### src/rtl/ex_stage_sched_pkg.sv
// ---------------------------------------------------------------------------
// ex_stage_sched_pkg
// Shared definitions for the EX0->EX1 stage sequencer.
// The sequencer has five states in a 3-bit encoding. The package also holds a
// helper that tells whether a state owns an in-flight division.
// ---------------------------------------------------------------------------
package ex_stage_sched_pkg;

  // Default width of the saturating stall-cycle counter
  localparam int STALL_CNT_W = 16;

  typedef enum logic [2:0] {
    ST_IDLE      = 3'd0,
    ST_DIV_RUN   = 3'd1,
    ST_DIV_DONE  = 3'd2,
    ST_PRIV_WAIT = 3'd3,
    ST_EXC_DRAIN = 3'd4
  } sched_state_e;

  // In these states the shared divider belongs to the instruction held in
  // EX0. Leaving them through any flush or exception has to cancel it.
  function automatic logic is_div_state(input sched_state_e s);
    return (s == ST_DIV_RUN) || (s == ST_DIV_DONE);
  endfunction

endpackage

### src/rtl/ex_stage_sched_if.sv
// ---------------------------------------------------------------------------
// ex_stage_sched_if
// Handshake bundle between the EX0 pipeline context and the stage sequencer.
//   master : drives the EX0/EX1/flush status and divider/privilege readiness
//   slave  : the sequencer; drives divider control, stage register control,
//            excp_pending and the stall-cycle counter
// ---------------------------------------------------------------------------
interface ex_stage_sched_if
  import ex_stage_sched_pkg::*;
#(
  parameter int CNT_W = STALL_CNT_W
);

  logic             in_valid;
  logic             in_is_div;
  logic             in_is_priv;
  logic             priv_ready;
  logic             div_ready;
  logic             down_allowin;
  logic             fwd_stall;
  logic             ex1_excp;
  logic             flush;
  logic             flush_by_exception;

  logic             div_start;
  logic             div_abort;
  logic             stage_allowin;
  logic             stage_load;
  logic             stage_bubble;
  logic             excp_pending;
  logic [CNT_W-1:0] stall_cnt;

  modport master (
    output in_valid, in_is_div, in_is_priv, priv_ready, div_ready,
           down_allowin, fwd_stall, ex1_excp, flush, flush_by_exception,
    input  div_start, div_abort, stage_allowin, stage_load, stage_bubble,
           excp_pending, stall_cnt
  );

  modport slave (
    input  in_valid, in_is_div, in_is_priv, priv_ready, div_ready,
           down_allowin, fwd_stall, ex1_excp, flush, flush_by_exception,
    output div_start, div_abort, stage_allowin, stage_load, stage_bubble,
           excp_pending, stall_cnt
  );

endinterface

### src/rtl/ex_stage_sched_sat_counter.sv
// ---------------------------------------------------------------------------
// sat_counter
// Up-counter that sticks at its maximum value instead of wrapping.
// It is cleared asynchronously.
//   clk_i    : clock, rising edge
//   areset_i : asynchronous clear, active-high
//   en_i     : count this cycle
//   count_o  : current count
// ---------------------------------------------------------------------------
module sat_counter #(
  parameter int CNT_W = 16
) (
  input  logic             clk_i,
  input  logic             areset_i,
  input  logic             en_i,
  output logic [CNT_W-1:0] count_o
);

  logic [CNT_W-1:0] count_q;

  // Increment on enable unless all ones already, so the count saturates
  always_ff @(posedge clk_i or posedge areset_i) begin
    if (areset_i) begin
      count_q <= '0;
    end else if (en_i && (count_q != '1)) begin
      count_q <= count_q + CNT_W'(1);
    end
  end

  assign count_o = count_q;

endmodule

### src/rtl/ex_stage_sched.sv
// ---------------------------------------------------------------------------
// ex_stage_sched
// Sequencer for the EX0->EX1 stage register. Each cycle it decides whether
// the register loads, holds or takes a bubble. It owns the shared iterative
// divider (start/abort), holds privileged ops until the resource is ready,
// and drains the stage after an exception is recorded in EX1.
//   clk, areset : clock and asynchronous active-high reset
//   bus         : ex_stage_sched_if.slave
//       inputs  : in_valid, in_is_div, in_is_priv, priv_ready, div_ready,
//                 down_allowin, fwd_stall, ex1_excp, flush,
//                 flush_by_exception
//       outputs : div_start, div_abort, stage_allowin, stage_load,
//                 stage_bubble, excp_pending, stall_cnt
// ---------------------------------------------------------------------------
module ex_stage_sched
  import ex_stage_sched_pkg::*;
#(
  parameter int CNT_W = STALL_CNT_W
) (
  input logic               clk,
  input logic               areset,
  ex_stage_sched_if.slave   bus
);

  sched_state_e     state_q, state_d;
  logic             excp_pending_q, excp_pending_d;

  logic             in_div_state;
  logic             flush_hit;
  logic             permitted;
  logic             allowin;
  logic             load;
  logic             bubble;
  logic             start;
  logic             abort;
  logic             stall_en;
  logic [CNT_W-1:0] stall_cnt_w;

  // Stage register control and divider handshakes come from the current
  // state and this cycle's inputs. A branch flush only acts once EX1 can
  // take the bubble. The one exception is a flush that lands together with
  // div_ready: the result is thrown away and the division is cancelled.
  always_comb begin
    in_div_state = is_div_state(state_q);
    flush_hit    = bus.flush & bus.down_allowin;

    permitted = ((state_q == ST_IDLE) & ~bus.in_is_div
                  & ~(bus.in_is_priv & ~bus.priv_ready))
              | (state_q == ST_DIV_DONE)
              | ((state_q == ST_PRIV_WAIT) & bus.priv_ready);

    allowin = bus.down_allowin & permitted & ~excp_pending_q & ~bus.ex1_excp;
    load    = allowin & bus.in_valid & ~bus.fwd_stall
            & ~bus.flush & ~bus.flush_by_exception;
    bubble  = bus.flush_by_exception | flush_hit
            | (bus.down_allowin & ~bus.fwd_stall & ~allowin);

    start = (state_q == ST_IDLE) & bus.in_valid & bus.in_is_div
          & ~excp_pending_q & ~bus.ex1_excp
          & ~bus.flush & ~bus.flush_by_exception;
    abort = (in_div_state
              & (bus.flush_by_exception | bus.ex1_excp | flush_hit))
          | ((state_q == ST_DIV_RUN) & bus.flush & bus.div_ready);

    stall_en = bubble & ~bus.flush & ~bus.flush_by_exception;
  end

  // Next state follows a fixed priority order, highest first:
  // exception flush, EX1 exception, branch flush, divider/privilege
  // readiness, and then issue of a new instruction.
  always_comb begin
    state_d        = state_q;
    excp_pending_d = excp_pending_q;
    if (bus.flush_by_exception) begin
      state_d        = ST_IDLE;
      excp_pending_d = 1'b0;
    end else if (bus.ex1_excp && (state_q != ST_EXC_DRAIN)) begin
      state_d        = ST_EXC_DRAIN;
      excp_pending_d = 1'b1;
    end else begin
      unique case (state_q)
        ST_IDLE: begin
          if (start) begin
            state_d = ST_DIV_RUN;
          end else if (bus.in_valid & bus.in_is_priv & ~bus.priv_ready
                       & ~bus.flush) begin
            state_d = ST_PRIV_WAIT;
          end
        end
        ST_DIV_RUN: begin
          if (flush_hit | (bus.flush & bus.div_ready)) begin
            state_d = ST_IDLE;
          end else if (bus.div_ready) begin
            state_d = ST_DIV_DONE;
          end
        end
        ST_DIV_DONE, ST_PRIV_WAIT: begin
          if (flush_hit | load) begin
            state_d = ST_IDLE;
          end
        end
        ST_EXC_DRAIN: begin
          state_d = ST_EXC_DRAIN;
        end
        default: begin
          state_d = ST_IDLE;
        end
      endcase
    end
  end

  // State and the pending-exception flag are the only sequencer state.
  // Reset does not send an abort. The divider is reset separately.
  always_ff @(posedge clk or posedge areset) begin
    if (areset) begin
      state_q        <= ST_IDLE;
      excp_pending_q <= 1'b0;
    end else begin
      state_q        <= state_d;
      excp_pending_q <= excp_pending_d;
    end
  end

  sat_counter #(
    .CNT_W    (CNT_W)
  ) u_stall_cnt (
    .clk_i    (clk),
    .areset_i (areset),
    .en_i     (stall_en),
    .count_o  (stall_cnt_w)
  );

  // All outputs are held at zero while reset is asserted, including the
  // purely combinational controls.
  assign bus.div_start     = start & ~areset;
  assign bus.div_abort     = abort & ~areset;
  assign bus.stage_allowin = allowin & ~areset;
  assign bus.stage_load    = load & ~areset;
  assign bus.stage_bubble  = bubble & ~areset;
  assign bus.excp_pending  = excp_pending_q & ~areset;
  assign bus.stall_cnt     = areset ? '0 : stall_cnt_w;

endmodule

### src/flat_wrapper.sv
// flat-port wrapper written by rule: the top's interface ports become plain ports
module ex_stage_sched_flat import ex_stage_sched_pkg::*;
#(
  parameter int CNT_W = STALL_CNT_W
)
  (clk, areset, bus_in_valid, bus_in_is_div, bus_in_is_priv, bus_priv_ready, bus_div_ready, bus_down_allowin, bus_fwd_stall, bus_ex1_excp, bus_flush, bus_flush_by_exception, bus_div_start, bus_div_abort, bus_stage_allowin, bus_stage_load, bus_stage_bubble, bus_excp_pending, bus_stall_cnt);
  ex_stage_sched_if #(.CNT_W(CNT_W)) bus_i ();
  input logic clk;
  input logic areset;
  input wire logic [$bits(bus_i.in_valid)-1:0] bus_in_valid;
  input wire logic [$bits(bus_i.in_is_div)-1:0] bus_in_is_div;
  input wire logic [$bits(bus_i.in_is_priv)-1:0] bus_in_is_priv;
  input wire logic [$bits(bus_i.priv_ready)-1:0] bus_priv_ready;
  input wire logic [$bits(bus_i.div_ready)-1:0] bus_div_ready;
  input wire logic [$bits(bus_i.down_allowin)-1:0] bus_down_allowin;
  input wire logic [$bits(bus_i.fwd_stall)-1:0] bus_fwd_stall;
  input wire logic [$bits(bus_i.ex1_excp)-1:0] bus_ex1_excp;
  input wire logic [$bits(bus_i.flush)-1:0] bus_flush;
  input wire logic [$bits(bus_i.flush_by_exception)-1:0] bus_flush_by_exception;
  output wire logic [$bits(bus_i.div_start)-1:0] bus_div_start;
  output wire logic [$bits(bus_i.div_abort)-1:0] bus_div_abort;
  output wire logic [$bits(bus_i.stage_allowin)-1:0] bus_stage_allowin;
  output wire logic [$bits(bus_i.stage_load)-1:0] bus_stage_load;
  output wire logic [$bits(bus_i.stage_bubble)-1:0] bus_stage_bubble;
  output wire logic [$bits(bus_i.excp_pending)-1:0] bus_excp_pending;
  output wire logic [$bits(bus_i.stall_cnt)-1:0] bus_stall_cnt;
  assign bus_i.in_valid = bus_in_valid;
  assign bus_i.in_is_div = bus_in_is_div;
  assign bus_i.in_is_priv = bus_in_is_priv;
  assign bus_i.priv_ready = bus_priv_ready;
  assign bus_i.div_ready = bus_div_ready;
  assign bus_i.down_allowin = bus_down_allowin;
  assign bus_i.fwd_stall = bus_fwd_stall;
  assign bus_i.ex1_excp = bus_ex1_excp;
  assign bus_i.flush = bus_flush;
  assign bus_i.flush_by_exception = bus_flush_by_exception;
  assign bus_div_start = bus_i.div_start;
  assign bus_div_abort = bus_i.div_abort;
  assign bus_stage_allowin = bus_i.stage_allowin;
  assign bus_stage_load = bus_i.stage_load;
  assign bus_stage_bubble = bus_i.stage_bubble;
  assign bus_excp_pending = bus_i.excp_pending;
  assign bus_stall_cnt = bus_i.stall_cnt;
  ex_stage_sched #(.CNT_W(CNT_W)) u_core (.clk(clk), .areset(areset), .bus(bus_i));
endmodule
### config.mk
export PLATFORM = asap7
export DESIGN_NAME = ex_stage_sched_flat
export DESIGN_NICKNAME = d
export VERILOG_FILES = /design/src/rtl/ex_stage_sched_pkg.sv /design/src/rtl/ex_stage_sched_if.sv /design/src/rtl/ex_stage_sched_sat_counter.sv /design/src/rtl/ex_stage_sched.sv /design/src/flat_wrapper.sv
export SDC_FILE = /design/constraint.sdc
export NUM_CORES = 1
export LEC_CHECK = 0
export BUFFER_PORTS_ARGS = -buffer_cell BUFx2_ASAP7_75t_R
export CAP_MARGIN = 0
export CORE_UTILIZATION = 45
export CORNER = TC
export CTS_CLUSTER_SIZE = 8
export DETAILED_ROUTE_END_ITERATION = 10
export PLACE_DENSITY = 0.77
export SLEW_MARGIN = 30
export SYNTH_ARGS = -nofsm -noshare
export SYNTH_HDL_FRONTEND = slang
export SYNTH_SLANG_ARGS = --single-unit
### constraint.sdc
# times in ps, capacitances in fF
create_clock -name clk -period 450 [get_ports clk]
set_input_delay 67.5 -clock clk [delete_from_list [all_inputs] [get_ports clk]]
set_output_delay 67.5 -clock clk [all_outputs]
set_load 2 [all_outputs]
# == After elaboration in Yosys (flattened, before gate mapping) ==
# Index checks and enable logic that the tools add are counted.
# word_totals
regBits,20
in_bits,12
out_inout_bits,22
wordCells,85
# op_classes
add_sub_neg,1
eq_ne,9
mux,11
bitwise_logic,54
reduce_logical,7
# op_table
op,count
$and 1x1->1,35
$mux 3,7
$add 16x1->16 const B,1
$mux 16,1
$ne 16x16->1 const B,1
$pmux 3 s4,1
$not 1->1,10
$or 1x1->1,9
$eq 3x2->1 const B,2
$ne 5x4->1 const B,1
$ne 5x5->1 const B,1
$ne 4x2->1 const B,1
$eq 3x1->1 const B,1
$eq 3x3->1 const B,1
$logic_not 3->1,1
$ne 3x3->1 const B,1
$reduce_and 3->1,1
$logic_and 1x1->1,2
$mux 1,2
$reduce_bool 2->1,1
$reduce_or 2->1,1
$logic_or 1x1->1,1

# == Longest topological paths before layout ==
# Gate-level depths: netlist of the first run.
# logic_depth
depth_word,18
ltp_mapped,7
ltp_nobuf,6

# == By module ==
# Synthesis of the first run repeated with hierarchy kept, for this count alone.
# hier_totals
hier_cells,173
area_unflattened_um2,21.608
# modules_own_cells
mod,n_inst,cells_per_inst,area_each_um2,seq_area_each_um2
sat_counter,1,91,13.239,6.065
ex_stage_sched,1,82,8.369,1.516

# == Worst setup path after synthesis of the first run ==
# Ideal clock, no wire load.
# synth_path
kind,register -> register
from,reg u_core.u_stall_cnt.count_q[1] (netlist: u_core.u_stall_cnt.count_o[1])
to,reg u_core.u_stall_cnt.count_q[14] (netlist: u_core.u_stall_cnt.count_o[14])
setup_time_ps,18.9
arrival_ps,313.8
required_ps,431.1
slack_ps,117.3
path_stages_with_launch,6
n_path_buf,0
synth_period_minus_slack_ps,332.7
cell_sequence,DFFASRHQNx1 OR5x1 OR5x1 OR3x2 OR4x1 XOR2x2
# synth_between
elab_chain_cells,2
word_cells_on_any_way,3
cone_classes,1 x add/sub; 1 x eq/ne; 1 x reduce/logical
# synth_lines
element,line,rtl
from (decl),ex_stage_sched_sat_counter.sv:19,logic [CNT_W-1:0] count_q;
from (signal assigned),ex_stage_sched_sat_counter.sv:26,count_q <= count_q + CNT_W'(1);
"parallel branches: the longest is 2 deep, another holds $add 16x1->16",--,
# Parallel ways; which one is timed is not known.
# A chain may end at the register's enable or synchronous reset.

# == Final worst setup path of the first run ==
# layout_path
from,reg u_core.state_q[1]
to,out bus_stage_bubble
# layout_between
elab_chain_cells,12
word_cells_on_any_way,15
cone_classes,2 x eq/ne; 12 x bitwise; 1 x reduce/logical
# layout_lines
element,line,rtl
from (decl),ex_stage_sched.sv:25,"sched_state_e state_q, state_d;"
from (signal assigned),ex_stage_sched.sv:119,state_q <= state_d;
$logic_not 3->1,ex_stage_sched.sv:47,permitted = ((state_q == ST_IDLE) & ~bus.in_is_div
$and 1x1->1,ex_stage_sched.sv:47,
$and 1x1->1,ex_stage_sched.sv:48,& ~(bus.in_is_priv & ~bus.priv_ready))
$or 1x1->1,ex_stage_sched.sv:49,| (state_q == ST_DIV_DONE)
$or 1x1->1 (*),ex_stage_sched.sv:50,| ((state_q == ST_PRIV_WAIT) & bus.priv_ready);
$and 1x1->1 (*) (3 in a row),ex_stage_sched.sv:52,allowin = bus.down_allowin & permitted & ~excp_pending_q & ~bus.ex1_excp;
$not 1->1 (*),ex_stage_sched.sv:56,| (bus.down_allowin & ~bus.fwd_stall & ~allowin);
$and 1x1->1 (*),ex_stage_sched.sv:56,
$or 1x1->1 (*),ex_stage_sched.sv:56,
$and 1x1->1 (*),ex_stage_sched.sv:139,assign bus.stage_bubble = bubble & ~areset;
to (decl),flat_wrapper.sv:24,output wire logic [$bits(bus_i.stage_bubble)-1:0] bus_stage_bubble;
# Mark *: on every way between the ends. The rest lies on a longest branch, timed or not.

==> qor.yml, run 1 <==
vias_per_cell: 6.01
cts_tree: "built"
tns_ps: 0
area_growth_pct: 24.9
ys_types: 24
hpwl_um: 299
finClkSkew_ps: 4.17
leakagePower_nw: 16.4
avgSynthCellArea_um2: 0.138
required_ps: 383
cts_htree_levels: 1
cts_buffers: 3
ff2ff_setup_slack_ps: 101
dieArea_um2: 72.7
multiInputGateArea_um2: 10.6
syn-instance-count: 139
path_class: "flip-flop to output pin"
worst_slew_pin_slew_ps: 136
netlist_top_cells_area: "DFFASRHQNx1, XOR2x2, NOR2x1, AND3x1, AO21x1"
clock_latency_ps: 46
io_pins: 34
overflow: 0
synth_seq_cells: 20
wl_per_cell_um: 1.53
die_w_um: 8.53
num-fill-cells: 229
grt_pass1_vias: 1381
maxSlewHeadroom: 0.574
cts.clk_slew.worst_paths_ps: 34
hold_start: "bus_ex1_excp"
holdBufCountCts: 0
cts_buffer_depth: 2
wirelength_um: 365
grt_pass1_wl_um: 608
clkSinkCount: 20
maxSlewViolCount: 0
antennaDiodeCount: 0
cts_setup_buffers: 0
core-area_um2: 40.2
finalPower_uw: 224
fin_util: 0.596
power_density_mw_per_mm2: 9330
synth_top_area_frac: 0.395
reg2reg_from: "u_core.u_stall_cnt.count_o[1]"
start_util: 0.477
peakVddDrop_uv: 3040
holdPathStages: 2
nNetsFinal: 205
yosys_warnings: 1
outcome: "finished clean"
setup_slack_ps: 61.4
synth_area_leader_cell: "DFFASRHQNx1"
route.vias.total: 1430
io_buffers: 33
setup-violations-final: 0
layout-drive-gt1-share: 0.365
drt_iter0_markers: 35
regToRegEndpoint: "u_core.u_stall_cnt.count_o[14]"
finalCritPeriodShare: 0.864
groute.usage.overall: 0.0662
worstPathArrival_ps: 321
period_minus_slack_ps: 389
start_kind: "flip-flop"
gp_congestion: 0.491
syn_area_um2: 19.2
yosysSeqAreaShare: 0.395
min_to: "u_core.state_q[2]"
fp.dieH_um: 8.53
end_kind: "output pin"
first_pass_iters: 2
grt_max_degree: 18
drtAntennaViolNets: 0
root_buffer: "BUFx2"
regArea_um2: 7.58
cap_viol_max_count: 0
ff2ff_path_depth: 5
min_path_type: "primary input to flip-flop"
fmax_ghz: 2.57
row_count: 23
pre_cts_ws_ps: 106
drc: 0
cts_resized: 0
crit_path_max_fanout: 7
rsz0062_at_grt: "no"
hold_violations: 0
[report_power, final]
group	total (mW)	internal, mW	switching [mW]
combinational	0.0855	0.0493	0.0362
sequential	0.108	0.0787	0.0295
clock	0.0299	0.0143	0.0156
total	0.224	0.142	0.0813
[cell families (layout without fill, tap and decap cells)]
kind of cell	count (synthesis)	count (layout)	share of synthesized area
simple gates	63	63	0.308
flops	20	20	0.395
compound gates	23	23	0.129
xor+xnor	14	14	0.117
buf+inv	18	52	0.0486
other cells	1	20	0.00228
[cell type report]
cell class              count  area share
tie cells                  20      0.0365
flip-flops and latches     20       0.316
well taps                  46      0.0560
inverters                  13      0.0237
clock buffers               4      0.0164
repair buffers             35       0.108
multi-input cells         100       0.443
[critical path: stages (launching register included)]
cell	delay, ps
DFFASRHQNx1	93
NAND2x1	26
AO21x1	27
AND3x1	42
OA21x2	30
NOR2x1	9
OA21x2	24
BUFx2	22
[cell usage in the layout (no fill, tap or decap), types with 3 or more instances in the layout]
cell / n
OR2x2: 5
NOR2x1: 21
OA21x2: 6
OAI21x1: 4
OR3x1: 8
OR5x1: 3
TIEHIx1: 20
INVx1: 13
AND3x1: 8
XOR2x2: 12
AO21x1: 8
OR4x1: 6
DFFASRHQNx1: 20
AOI21x1: 3
BUFx2: 36
AND2x2: 4
[state kept, by name, indices dropped and copies added, names as in the netlist]
name / cells
u_core.excp_pending_q: 1
u_core.state_q: 3
u_core.u_stall_cnt.count_o: 16
[per-stage QoR]
step                hold slack (ps)  area, um2  std cells
finish                         44.2       24.0        238
global route                   41.8       24.0        238
CTS                            43.8       24.0        238
detailed placement             64.6       23.6        234
global placement               63.4       23.6        234
floorplan                      60.6       20.0        158
[per-layer routing]
metal	part of all wire	track usage	wire [um]
M3	0.50	0.140	181
M7	0	0	0
M4	0.10	0.0213	38
M5	0.033	0.0211	12
M6	0	0	0
M2	0.36	0.140	132
[cell usage after synthesis, drive strengths merged]
library cell,count
NOR2,21
DFFASRHQN,20
INV,13
XOR2,12
OR3,9
AND3,8
AO21,8
OA21,6
OR4,6
BUF,5
OR2,5
AND2,4
OAI21,4
AOI21,3
OR5,3
AND4,2
NAND2,2
NOR3,2
XNOR2,2
AND5,1
AO31,1
AO32,1
TIEHI,1
[worst max path at each step]
stage | start | to | slack (ps)
floorplan | u_core.u_stall_cnt.count_o[1] | u_core.u_stall_cnt.count_o[14] | 117
global route | u_core.state_q[1] | bus_stage_bubble | 48
detailed placement | u_core.u_stall_cnt.count_o[1] | u_core.u_stall_cnt.count_o[14] | 106
CTS | u_core.state_q[1] | bus_stage_bubble | 62
finish | u_core.state_q[1] | bus_stage_bubble | 61
global placement | u_core.u_stall_cnt.count_o[1] | u_core.u_stall_cnt.count_o[14] | 109
Note: power is estimated with default switching activity, not from simulation.
==> inputs of run 2 (changes only) <==
--- a/config.mk
+++ b/config.mk
@@ -12,6 +12,7 @@
 export CTS_CLUSTER_SIZE = 8
 export DETAILED_ROUTE_END_ITERATION = 10
 export PLACE_DENSITY = 0.77
+export RECOVER_POWER = 50
 export SLEW_MARGIN = 30
 export SYNTH_ARGS = -nofsm -noshare
 export SYNTH_HDL_FRONTEND = slang
==> run 2 against run 1 <==
- cell area decreased by 0.12%
- non-clock buffer count unchanged
- worst setup slack is essentially flat
- routed wire length stayed put
- sequential power hardly changed
- via count barely moved
- clock power about the same
- combinational power about the same
- global-route usage unchanged
- clock-buffer cell count stayed put
- worst hold slack unchanged
- largest power group unchanged
==> qor.yml, run 2 (synthesis results as in run 1) <==
outcome: "finished clean"
min_path_type: "primary input to flip-flop"
groute.usage.overall: 0.0662
clock_latency_ps: 46
layout-drive-gt1-share: 0.365
crit_top_cell: "OA21x2"
hold_violations: 0
io_pins: 34
wl_per_cell_um: 1.53
hpwl_um: 299
cts_htree_levels: 1
final_cell_mix: "BUFx2, NOR2x1, DFFASRHQNx1, TIEHIx1, INVx1"
drc: 0
crit_family: "flip-flops"
vias_per_cell: 6.01
drtAntennaViolNets: 0
hold_start: "bus_ex1_excp"
grt_pass1_vias: 1381
top_layer: "M5"
rsz0062_at_grt: "no"
required_ps: 383
maxSlewViolCount: 0
wl_m2_um: 132
critical_path.startpoint: "u_core.state_q[1]"
period_minus_slack_ps: 389
first_pass_iters: 2
die_w_um: 8.53
start_util: 0.477
worstPathArrival_ps: 321
fmax_ghz: 2.57
p_sw_frac: 0.364
routed-wl-m4_um: 38
path_class: "flip-flop to output pin"
route.vias.total: 1431
combPwrFrac: 0.382
p_seq_frac: 0.484
cts.clk_slew.worst_paths_ps: 34
grt_max_degree: 18
reg2reg_from: "u_core.u_stall_cnt.count_o[1]"
wirelength_um: 365
clkSinkCount: 20
m3_wirelength_um: 181
cts_resized: 0
finClkSkew_ps: 4.17
fp.dieH_um: 8.53
core-area_um2: 40.2
setup-violations-final: 0
io_buffers: 33
overflow: 0
gp_congestion: 0.491
worst_slew_pin_slew_ps: 136
slowest_delay_ps: 93
internal-power_uw: 142
worst-path-buf-inv: 1
power_density_mw_per_mm2: 9340
cts_buffer_depth: 2
maxSlewHeadroom: 0.576
area_growth_pct: 24.8
start_kind: "flip-flop"
antennaDiodeCount: 0
final_cell_count_no_fill: 238
crit_chain: "NAND2x1, AO21x1, AND3x1, OA21x2, NOR2x1, OA21x2, BUFx2"
tns_ps: 0
end_kind: "output pin"
timing.hold.ws_ps: 44.2
switching_power_uw: 81.3
cts_setup_buffers: 0
cts_buffers: 3
layout_commonest_cell: "BUFx2"
dieArea_um2: 72.7
num-fill-cells: 230
dpl_cell_area_um2: 23.6
worst_path_max_delay_cell: "DFFASRHQNx1"
nNetsFinal: 205
peakVddDrop_uv: 3030
clock_power_share: 0.134
drt_iter0_markers: 35
place_inst: 234
cts_tree: "built"
grt_pass1_wl_um: 608
crit_path_max_fanout: 7
root_buffer: "BUFx2"
cap_viol_max_count: 0
finalInstanceArea_um2: 23.9
leakagePower_nw: 16.4
holdBufCountCts: 0
finalCritPeriodShare: 0.864
largest_reg_flops: 16
row_count: 23
run 2: layout make-up:
type / count / area (um2) / share of cell area
inverters: 13 / 0.569 / 0.0238
clock buffers: 4 / 0.394 / 0.0164
tie cells: 20 / 0.875 / 0.0365
flip-flops and latches: 20 / 7.58 / 0.317
multi-input cells: 100 / 10.6 / 0.444
well taps: 46 / 1.34 / 0.0560
repair buffers: 35 / 2.55 / 0.107
run 2: worst paths after layout:
check                                            endpoint  slack [ps]  cells past startpoint
setup reg to reg           u_core.u_stall_cnt.count_o[14]         101                      5
min in group asynchronous   u_core.u_stall_cnt.count_o[3]          48                      2
max in group asynchronous   u_core.u_stall_cnt.count_o[9]         314                      3
setup / recovery                         bus_stage_bubble          61                      7
hold / removal                          u_core.state_q[2]          44                      2
hold reg to reg            u_core.u_stall_cnt.count_o[15]          63                      1
run 2: power groups by stage:
stage	combinational, mW	clock [mW]	sequential, mW
floorplan	0.0701	0	0.104
global placement	0.0843	0	0.109
detailed placement	0.0855	0	0.110
CTS	0.0859	0.0302	0.108
global route	0.0892	0.0322	0.110
finish	0.0853	0.0299	0.108
run 2: through the flow:
step                utilization  total power, mW  worst slack, ps
floorplan                     -            0.174              117
global placement          0.586            0.193              109
detailed placement        0.586            0.196              106
CTS                       0.596            0.224             62.0
global route              0.595            0.232             48.3
finish                    0.595            0.224             61.4
run 2: routing by layer:
| metal | up-vias | track usage |
|---|---|---|
| M4 | 12 | 0.0213 |
| M3 | 83 | 0.140 |
| M5 | 0 | 0.0211 |
| M7 | - | 0 |
| M6 | 0 | 0 |
| M1 | 556 | - |
| M2 | 780 | 0.140 |
